[src/rtl/crash_course_cpu_alu_seq.sv]
// Sequential ALU: single-cycle ops issue a result one cycle after acceptance,
// MUL runs an iterative shift-add over DATA_WIDTH steps in a MUL_BUSY state.
module crash_course_cpu_alu_seq #(
  parameter int DATA_WIDTH = 8,
  parameter bit MUL_ENABLE = 1'b1
) (
  input  logic                  clk,
  input  logic                  sync_rst,
  input  logic                  clk_en,
  input  logic                  system_enabled,
  input  logic                  op_valid,
  output logic                  op_ready,
  input  logic [3:0]            opcode,
  input  logic [DATA_WIDTH-1:0] input_b,
  input  logic [DATA_WIDTH-1:0] input_c,
  input  logic [DATA_WIDTH-1:0] load_data,
  input  logic [DATA_WIDTH-1:0] immediate,
  output logic [DATA_WIDTH-1:0] output_a,
  output logic                  result_valid,
  output logic [3:0]            flag_register
);
  localparam int W   = DATA_WIDTH;
  localparam int MSB = DATA_WIDTH - 1;
  localparam int CW  = $clog2(DATA_WIDTH + 1);

  typedef enum logic {IDLE, MUL_BUSY} state_t;

  // flag kinds: keep, logic (Z/N, C=V=0), arithmetic (Z/N/C/V), shift (Z/N/C)
  typedef enum logic [1:0] {FK_KEEP, FK_LOGIC, FK_ARITH, FK_SHR} fkind_t;

  state_t            state, state_nxt;
  logic              adv, accept, is_mul, mul_done;
  logic [CW-1:0]     cnt;
  logic [2*W-1:0]    acc, acc_step;
  logic [W:0]        mul_sum;
  logic [W-1:0]      mul_b, mul_c;
  logic [W-1:0]      alu_res;
  logic [W:0]        alu_sum;
  logic              alu_c, alu_v;
  fkind_t            fkind;
  logic [3:0]        alu_flags;

  assign adv      = clk_en && system_enabled;
  assign op_ready = (state == IDLE);
  assign accept   = adv && op_valid && op_ready;
  assign is_mul   = MUL_ENABLE && (opcode == 4'hC);
  assign mul_done = (cnt == CW'(1));

  // one shift-add step: add the multiplicand into the high half when the
  // current multiplier bit is set, then shift the whole accumulator right
  assign mul_sum  = {1'b0, acc[2*W-1:W]} + (mul_c[0] ? {1'b0, mul_b} : '0);
  assign acc_step = {mul_sum, acc[W-1:1]};

  // state register
  always_ff @(posedge clk) begin
    if (sync_rst)  state <= IDLE;
    else if (adv)  state <= state_nxt;
  end

  // next-state logic
  always_comb begin
    state_nxt = state;
    case (state)
      IDLE:     if (op_valid && is_mul) state_nxt = MUL_BUSY;
      MUL_BUSY: if (mul_done)           state_nxt = IDLE;
      default:  state_nxt = IDLE;
    endcase
  end

  // single-cycle ALU result and flag computation
  always_comb begin
    alu_res = '0;
    alu_sum = '0;
    alu_c   = 1'b0;
    alu_v   = 1'b0;
    fkind   = FK_KEEP;
    case (opcode)
      4'h1: begin
        alu_sum = {1'b0, input_b} + {1'b0, input_c};
        alu_res = alu_sum[W-1:0];
        alu_c   = alu_sum[W];
        alu_v   = (input_b[MSB] == input_c[MSB]) && (alu_res[MSB] != input_b[MSB]);
        fkind   = FK_ARITH;
      end
      4'h2: begin
        alu_sum = {1'b0, input_b} - {1'b0, input_c};
        alu_res = alu_sum[W-1:0];
        alu_c   = alu_sum[W];
        alu_v   = (input_b[MSB] != input_c[MSB]) && (alu_res[MSB] != input_b[MSB]);
        fkind   = FK_ARITH;
      end
      4'h3: begin alu_res = input_b & input_c; fkind = FK_LOGIC; end
      4'h4: begin alu_res = input_b | input_c; fkind = FK_LOGIC; end
      4'h5: begin alu_res = input_b ^ input_c; fkind = FK_LOGIC; end
      4'h6: begin alu_res = ~input_c;          fkind = FK_LOGIC; end
      4'h7: begin
        alu_res = {1'b0, input_c[W-1:1]};
        alu_c   = input_c[0];
        fkind   = FK_SHR;
      end
      4'h8: begin alu_res = load_data; fkind = FK_LOGIC; end
      4'hA: alu_res = immediate;
      4'hB: begin
        // carry-in is the flag registered before this operation
        alu_sum = {1'b0, input_b} + {1'b0, input_c} + {{W{1'b0}}, flag_register[0]};
        alu_res = alu_sum[W-1:0];
        alu_c   = alu_sum[W];
        alu_v   = (input_b[MSB] == input_c[MSB]) && (alu_res[MSB] != input_b[MSB]);
        fkind   = FK_ARITH;
      end
      default: alu_res = '0; // NOP/STORE/HALT/JUMP/BRANCH, and MUL when disabled
    endcase
    case (fkind)
      FK_KEEP: alu_flags = flag_register;
      default: alu_flags = {alu_v, alu_res[MSB], (alu_res == '0), alu_c};
    endcase
  end

  // datapath: result/flag registers and multiply accumulator, frozen when !adv
  always_ff @(posedge clk) begin
    if (sync_rst) begin
      output_a      <= '0;
      result_valid  <= 1'b0;
      flag_register <= 4'b0000;
      cnt           <= '0;
      acc           <= '0;
      mul_b         <= '0;
      mul_c         <= '0;
    end else if (!adv) begin
      result_valid  <= 1'b0;
    end else begin
      result_valid  <= 1'b0;
      if (state == IDLE) begin
        if (accept && is_mul) begin
          mul_b <= input_b;
          mul_c <= input_c;
          acc   <= '0;
          cnt   <= CW'(DATA_WIDTH);
        end else if (accept) begin
          output_a      <= alu_res;
          flag_register <= alu_flags;
          result_valid  <= 1'b1;
        end
      end else begin
        acc   <= acc_step;
        mul_c <= mul_c >> 1;
        cnt   <= cnt - CW'(1);
        if (mul_done) begin
          output_a      <= acc_step[W-1:0];
          flag_register <= {(acc_step[2*W-1:W] != '0), acc_step[MSB],
                            (acc_step[W-1:0] == '0), (acc_step[2*W-1:W] != '0)};
          result_valid  <= 1'b1;
        end
      end
    end
  end
endmodule

[config.mk]
export PLATFORM = ihp-sg13g2
export DESIGN_NAME = crash_course_cpu_alu_seq
export DESIGN_NICKNAME = d
export VERILOG_FILES = /design/src/rtl/crash_course_cpu_alu_seq.sv
export SDC_FILE = /design/constraint.sdc
export NUM_CORES = 1
export LEC_CHECK = 0
export ABC_CLOCK_PERIOD_IN_PS = 4100
export BUFFER_PORTS_ARGS = -buffer_cell sg13g2_buf_4
export CAP_MARGIN = 20
export CORE_MARGIN = 20
export CORE_UTILIZATION = 45
export DETAILED_ROUTE_END_ITERATION = 6
export PLACE_DENSITY = 0.67
export SYNTH_ARGS = -nofsm -noshare
export SYNTH_HDL_FRONTEND = slang
export SYNTH_SLANG_ARGS = --single-unit
[constraint.sdc]
create_clock -name clk -period 4.1 [get_ports clk]
set_input_delay 0.205 -clock clk [delete_from_list [all_inputs] [get_ports clk]]
set_output_delay 0.205 -clock clk [all_outputs]
set_load 0.03 [all_outputs]
==> results.md, run 1 <==
* Status: finished, final reports clean
* Power per cell area at 110 nW/um^2
* Hold Path Class: input pin to register
* Top-count cell post-synth: nand2_1
* Startpoint type of the worst setup path: register
* Post-synth top area cell: dfrbpq_1
* Starting DRC count in detailed routing at 351
* Worst-skew pair later-pin latency at 0.24 ns
* Vias post-DR at 5,221
* Setup TNS at 0 ns
* Die Wd at 178 um
* Worst relative slew slack at 77.9%
* Yosys warnings at 1
* Overall power at 1.06 mW
* Peak VDD IR at 2330 uV
* Ys flop type: dfrbpq_1
* Fin crit share at 50.8%
* GRT Total Usage at 9.15%
* Via density at 6.52
* CP Class: register to register
* Max-fanout violation count at 0
* Final wirelength at 21,000 um
* Crit end category: register
* DRT Pass-1 Iters at 5
* F_max at 0.480 GHz
* Chip Height at 178 um
* Top cells by count, synth: 103 x nand2_1, 71 x nor2_1, 60 x a21oi_1, 55 x o21ai_1, 53 x buf_1
* Starting Density at 46.9%
* Post-synthesis register bit count at 49
* Slew @ Worst Pin at 0.554 ns
* Area grow syn2layout at 13.0%
* Full die area at 31,600 um^2
* Setup repair after global routing missed its margin: no
* Min Tclk post-route at 2.08 ns
* # IOs at 55
* CP Data Arrival Time at 2.21 ns
* Layout Skew at 0.00654 ns
* DP Wirelength at 17,300 um
* Tap cells at 0
* CORE AREA at 18,200 um^2
* Total leakage power at 563 nW
* Synth Instances at 697
* Cts repair resizes at 0
* Vias in the first global route at 5,125
* Max cap viols at 0
* Synthesized area at 8530 um^2
* IO Port Bufs at 54
* Crit path max fanout at 8
* RePlAce Congestion at 0.568
* Hold Buf Count CTS at 0
* Post-route ant nets at 0
* Final slew viol count at 0
* CTS HTree Levels at 3
* Nets at 837
* Yosys top cell area share at 28.2%
* Final Cell Area at 9630 um^2
* Register area share after synthesis at 28.2%
* Fin. Hold Viols at 0
* Req. time, crit path at 4.23 ns
* Initial antenna violation count at 0
* Antenna Cells at 0
* FP Rows at 35
* Cell area after placement at 9470 um^2
* Root Driver: buf_4
* Routed WL per cell at 26.2 um
* CTS Buf Count at 9
* Avg Cell Area, Syn at 12.2 um^2
* CTS max path bufs at 2
* Netlist cell types at 32
* Pin count of the biggest net entering global routing at 9
* Global route overflow at 0
* Top cells by area, synth: dfrbpq_1 28%, nand2_1 8.8%, a21oi_1 6.4%
* Clock Sinks at 49
* CTS tree: done
* CTS clk-pin slew, worst paths at 0.05 ns
* Final setup viols at 0
* Fraction of layout cells with a size suffix above 1 at 8.11%
* Setup bufs post-CTS at 0
* First-pass GRT wire length at 33,200 um
* DR DRC count at 0
==> metrics by stage <==
stage,setup slack (ns),hold slack [ns],util [%],cells
finish,2.02,0.147,53.0,801
global route,1.87,0.104,53.0,801
CTS,2.04,0.132,53.0,801
detailed placement,1.88,0.289,52.1,785
global placement,1.94,0.281,52.1,785
floorplan,2.33,0.271,-,745
==> worst paths after layout <==
check,from,slack (ns),endpoint,cells after the start
worst max-delay path,state,2.02,flag_register[3],8
worst min-delay path,input_b[1],0.15,mul_b[1],3
worst max register to register,state,2.02,flag_register[3],8
worst min register to register,output_a[0],0.30,output_a[0],2
==> cell type report <==
cell class              instances  area [um^2]
fillers                      1113         8530
multi-input cells             562         5460
flip-flops and latches         49         2400
repair buffers                 99         1110
tie cells                      49          356
inverters                      26          142
clock buffers                   9          131
clock inverters                 7         38.1
==> report_power, final <==
group          switching (mW)  internal (mW)  total [mW]
Sequential            0.00250          0.650       0.653
Clock                   0.113         0.0862       0.200
Combinational           0.122         0.0812       0.203
Total                   0.238          0.818        1.06
==> layout by cell type (no fill, tap or decap) <==
cell / synthesis / layout
nand2_1: 103 / 103
nor2_1: 71 / 71
buf_4: 0 / 63
a21oi_1: 60 / 60
o21ai_1: 55 / 55
dfrbpq_1: 49 / 49
tiehi: 1 / 49
buf_1: 53 / 45
inv_1: 26 / 33
a221oi_1: 32 / 32
xnor2_1: 28 / 28
nand3_1: 27 / 27
nor3_1: 27 / 27
nand2b_1: 27 / 27
nor2b_1: 18 / 18
and2_1: 17 / 17
a22oi_1: 14 / 14
a21o_1: 12 / 12
mux2_1: 10 / 10
nor4_1: 9 / 9
nand4_1: 9 / 9
or2_1: 8 / 8
and3_1: 7 / 7
xor2_1: 7 / 7
nand3b_1: 5 / 5
or4_1: 5 / 5
or3_1: 5 / 5
and4_1: 4 / 4
nor2_2: 1 / 1
a21oi_2: 1 / 1
==> critical path: stages (launching register included) <==
cell      delay, ns
dfrbpq_1       0.24
nor3_1         0.31
nand2_1        0.16
o21ai_1        0.39
nand2b_1       0.13
or4_1          0.18
nor4_1         0.31
a21oi_1        0.13
a21o_1         0.12
==> state kept, by name, summed over array words and instances (netlist names) <==
signal and flops:
acc 15, result_valid 1, state 1, flag_register 4, mul_c 8, cnt 4, output_a 8, mul_b 8
==> kinds of logic (layout without fill, tap and decap cells) <==
family,Yosys count,count (layout),share of synthesized area (%)
multiplexers,10,10,2.13
XOR/XNOR,35,35,5.96
AO/OA/AOI/OAI,174,174,21.4
buffers and inverters,85,141,7.75
other,1,49,0.0851
flip-flops,49,49,28.2
AND/OR/NAND/NOR,343,343,34.5
==> layer usage <==
layer | global-route usage [%] | up-vias | routed length (um)
Metal5 | 0 | - | 19
Metal4 | 0.203 | 3 | 1140
Metal3 | 15.0 | 203 | 9740
Metal2 | 22.2 | 2403 | 10100
Metal1 | - | 2612 | -
Power figures use the tool's default switching activity.
==> inputs of run 2 (changes only) <==
--- a/config.mk
+++ b/config.mk
@@ -5,13 +5,13 @@
 export SDC_FILE = /design/constraint.sdc
 export NUM_CORES = 1
 export LEC_CHECK = 0
-export ABC_CLOCK_PERIOD_IN_PS = 4100
+export ABC_CLOCK_PERIOD_IN_PS = 1700
 export BUFFER_PORTS_ARGS = -buffer_cell sg13g2_buf_4
 export CAP_MARGIN = 20
 export CORE_MARGIN = 20
 export CORE_UTILIZATION = 45
 export DETAILED_ROUTE_END_ITERATION = 6
-export PLACE_DENSITY = 0.67
+export PLACE_DENSITY = 0.69
 export SYNTH_ARGS = -nofsm -noshare
 export SYNTH_HDL_FRONTEND = slang
 export SYNTH_SLANG_ARGS = --single-unit
==> constraint.sdc (replaced) <==
create_clock -name clk -period 1.7 [get_ports clk]
set_input_delay 0.085 -clock clk [delete_from_list [all_inputs] [get_ports clk]]
set_output_delay 0.085 -clock clk [all_outputs]
set_load 0.03 [all_outputs]
==> results.md, run 2 (synthesized netlist as in run 1, its figures left out) <==
* Status: finished, final reports clean
* Worst R2R End: flag_register[3]
* Footprint of the multi-input gates at 5510 um^2 (+1.0%)
* CTS max path bufs at 2 (unchanged)
* Worst relative slew slack at 86.4% (+8.5 points)
* Setup repair after global routing missed its margin: yes
* Hold Path Stages at 3 (unchanged)
* Tap cells at 0 (unchanged)
* Crit end category: register
* Pin count of the biggest net entering global routing at 9 (unchanged)
* # IOs at 55 (unchanged)
* Worst-skew pair later-pin latency at 0.23 ns (about the same)
* Area grow syn2layout at 21.5%
* Chip Height at 178 um (unchanged)
* Cell area after placement at 10,100 um^2 (+6.6%)
* Max FFs per register at 15 (unchanged)
* CP Class: register to register
* DR DRC count at 0 (unchanged)
* Via density at 6.27 (-3.8%)
* Fraction of layout cells with a size suffix above 1 at 9.82% (+1.7 points)
* DRT Pass-1 Iters at 4 (-1)
* CTS Buf Count at 9 (unchanged)
* Routed WL per cell at 24.7 um (-5.8%)
* Power per cell area at 251 nW/um^2 (+130%)
* FP Rows at 35 (unchanged)
* RePlAce Congestion at 0.512 (-9.8%)
* Vias post-DR at 5,558 (+6.5%)
* Setup TNS at 0 ns (unchanged)
* First-pass GRT wire length at 33,900 um (+2.3%)
* Hold EP: mul_b[4]
* Final core occ at 57.0% (+4.0 points)
* Final slew viol count at 0 (unchanged)
* CTS HTree Levels at 3 (unchanged)
* Max cap viols at 0 (unchanged)
* Final Cell Area at 10,400 um^2 (+7.5%)
* Hold Crit Start: input_b[4]
* Hold Path Class: input pin to register
* Full die area at 31,600 um^2 (unchanged)
* Global route overflow at 0 (unchanged)
* Initial antenna violation count at 0 (unchanged)
* Starting Density at 46.9% (unchanged)
* DP Wirelength at 18,000 um (+4.1%)
* Most frequent cells in the layout: 118 x buf_1, 101 x nand2_1, 70 x nor2_1
* CTS clk-pin slew, worst paths at 0.06 ns (about the same)
* Min Tclk post-route at 1.66 ns (-0.422 ns)
* F_max at 0.602 GHz (+25%)
* Layout Skew at 0.00812 ns (+0.00158 ns)
* Clock Sinks at 49 (unchanged)
* IO Port Bufs at 54 (unchanged)
* Commonest non-fill, non-tap cell in the layout: buf_1
* Worst r2r src: acc[8]
* Final setup viols at 0 (unchanged)
* Starting DRC count in detailed routing at 271 (-23%)
* FF-to-FF setup slack at 0.04 ns (-1.98 ns)
* Fin crit share at 97.7% (+47 points)
* Crit path max fanout at 6 (-2)
* Biggest register: acc
* Max-fanout violation count at 0 (unchanged)
* CORE AREA at 18,200 um^2 (unchanged)
* CP Data Arrival Time at 1.78 ns (-0.43 ns)
* Die Wd at 178 um (unchanged)
* Nets at 922 (+10%)
* GRT Total Usage at 9.23% (+0.079 points)
* Post-route ant nets at 0 (unchanged)
* Req. time, crit path at 1.82 ns (-2.41 ns)
* Antenna Cells at 0 (unchanged)
* Peak VDD IR at 6410 uV (+180%)
* Storage cell area at 2400 um^2 (+0.15%)
* Startpoint type of the worst setup path: register
* Root Driver: buf_4
* Total leakage power at 521 nW (-7.4%)
* Vias in the first global route at 5,455 (+6.4%)
* Overall power at 2.60 mW (+150%)
* Fin. Hold Viols at 0 (unchanged)
* CTS tree: done
* Final wirelength at 21,900 um (+4.2%)
* Final hold slack at 0.0635 ns (-0.0830 ns)
* R2R depth at 9 (+1)
* Slew @ Worst Pin at 0.340 ns (-0.214 ns)
* Fillers at 1,098 (-1.3%)
[run 2: final cells by class]
| cell class | count | area share, % |
|---|---|---|
| tie | 49 | 3.43 |
| timing repair buffer | 184 | 17.1 |
| multi-input combinational | 562 | 53.3 |
| clock buffer | 9 | 1.26 |
| sequential | 49 | 23.2 |
| clock inverter | 7 | 0.368 |
| inverter | 26 | 1.37 |
[run 2: how the worst max path moves through the flow]
| stage | start | to | slack (ns) | depth (start not counted) |
|---|---|---|---|---|
| finish | acc[8] | flag_register[3] | 0.04 | 9 |
| global route | acc[8] | flag_register[0] | -0.08 | 10 |
| CTS | acc[8] | flag_register[3] | 0.03 | 10 |
| detailed placement | acc[8] | flag_register[3] | -0.1 | 10 |
| global placement | acc[8] | flag_register[3] | -0.04 | 10 |
| floorplan | input_c[1] | flag_register[1] | 0.05 | 11 |
[run 2: timing repair]
| action | CTS | global route |
|---|---|---|
| pin swaps | 0 | 16 |
| endpoints found under the hold margin | 3 | 0 |
| setup endpoints to repair | 2 | 5 |
| resized for setup | 2 | 10 |
| setup buffers | 0 | 4 |
| hold buffers | 1 | 0 |
[run 2: critical path, cell delays in order (launching register included)]
cell	delay, ns
dfrbpq_2	0.20
a22oi_1	0.16
a221oi_1	0.14
buf_1	0.10
a21oi_2	0.15
or3_1	0.13
nand4_1	0.19
nor4_2	0.25
a21oi_2	0.11
a21o_1	0.12
[run 2: power breakdown]
group          switching [mW]  internal [mW]
combinational           0.308          0.227
clock                   0.283          0.208
sequential            0.00565           1.57
[run 2: layer usage]
| layer | global-route usage (%) | vias up | wire length [um] |
|---|---|---|---|
| Metal5 | 0 | - | 0 |
| Metal1 | - | 2781 | - |
| Metal2 | 22.7 | 2544 | 10700 |
| Metal4 | 0.246 | 0 | 1370 |
| Metal3 | 14.9 | 233 | 9800 |
[run 2: stage by stage]
step | setup WS (ns) | instances
3_5_place_dp | -0.0960 | 866
5_1_grt | -0.0758 | 886
2_1_floorplan | 0.0504 | 745
6_report | 0.0397 | 886
4_1_cts | 0.0256 | 883
3_3_place_gp | -0.0360 | 866
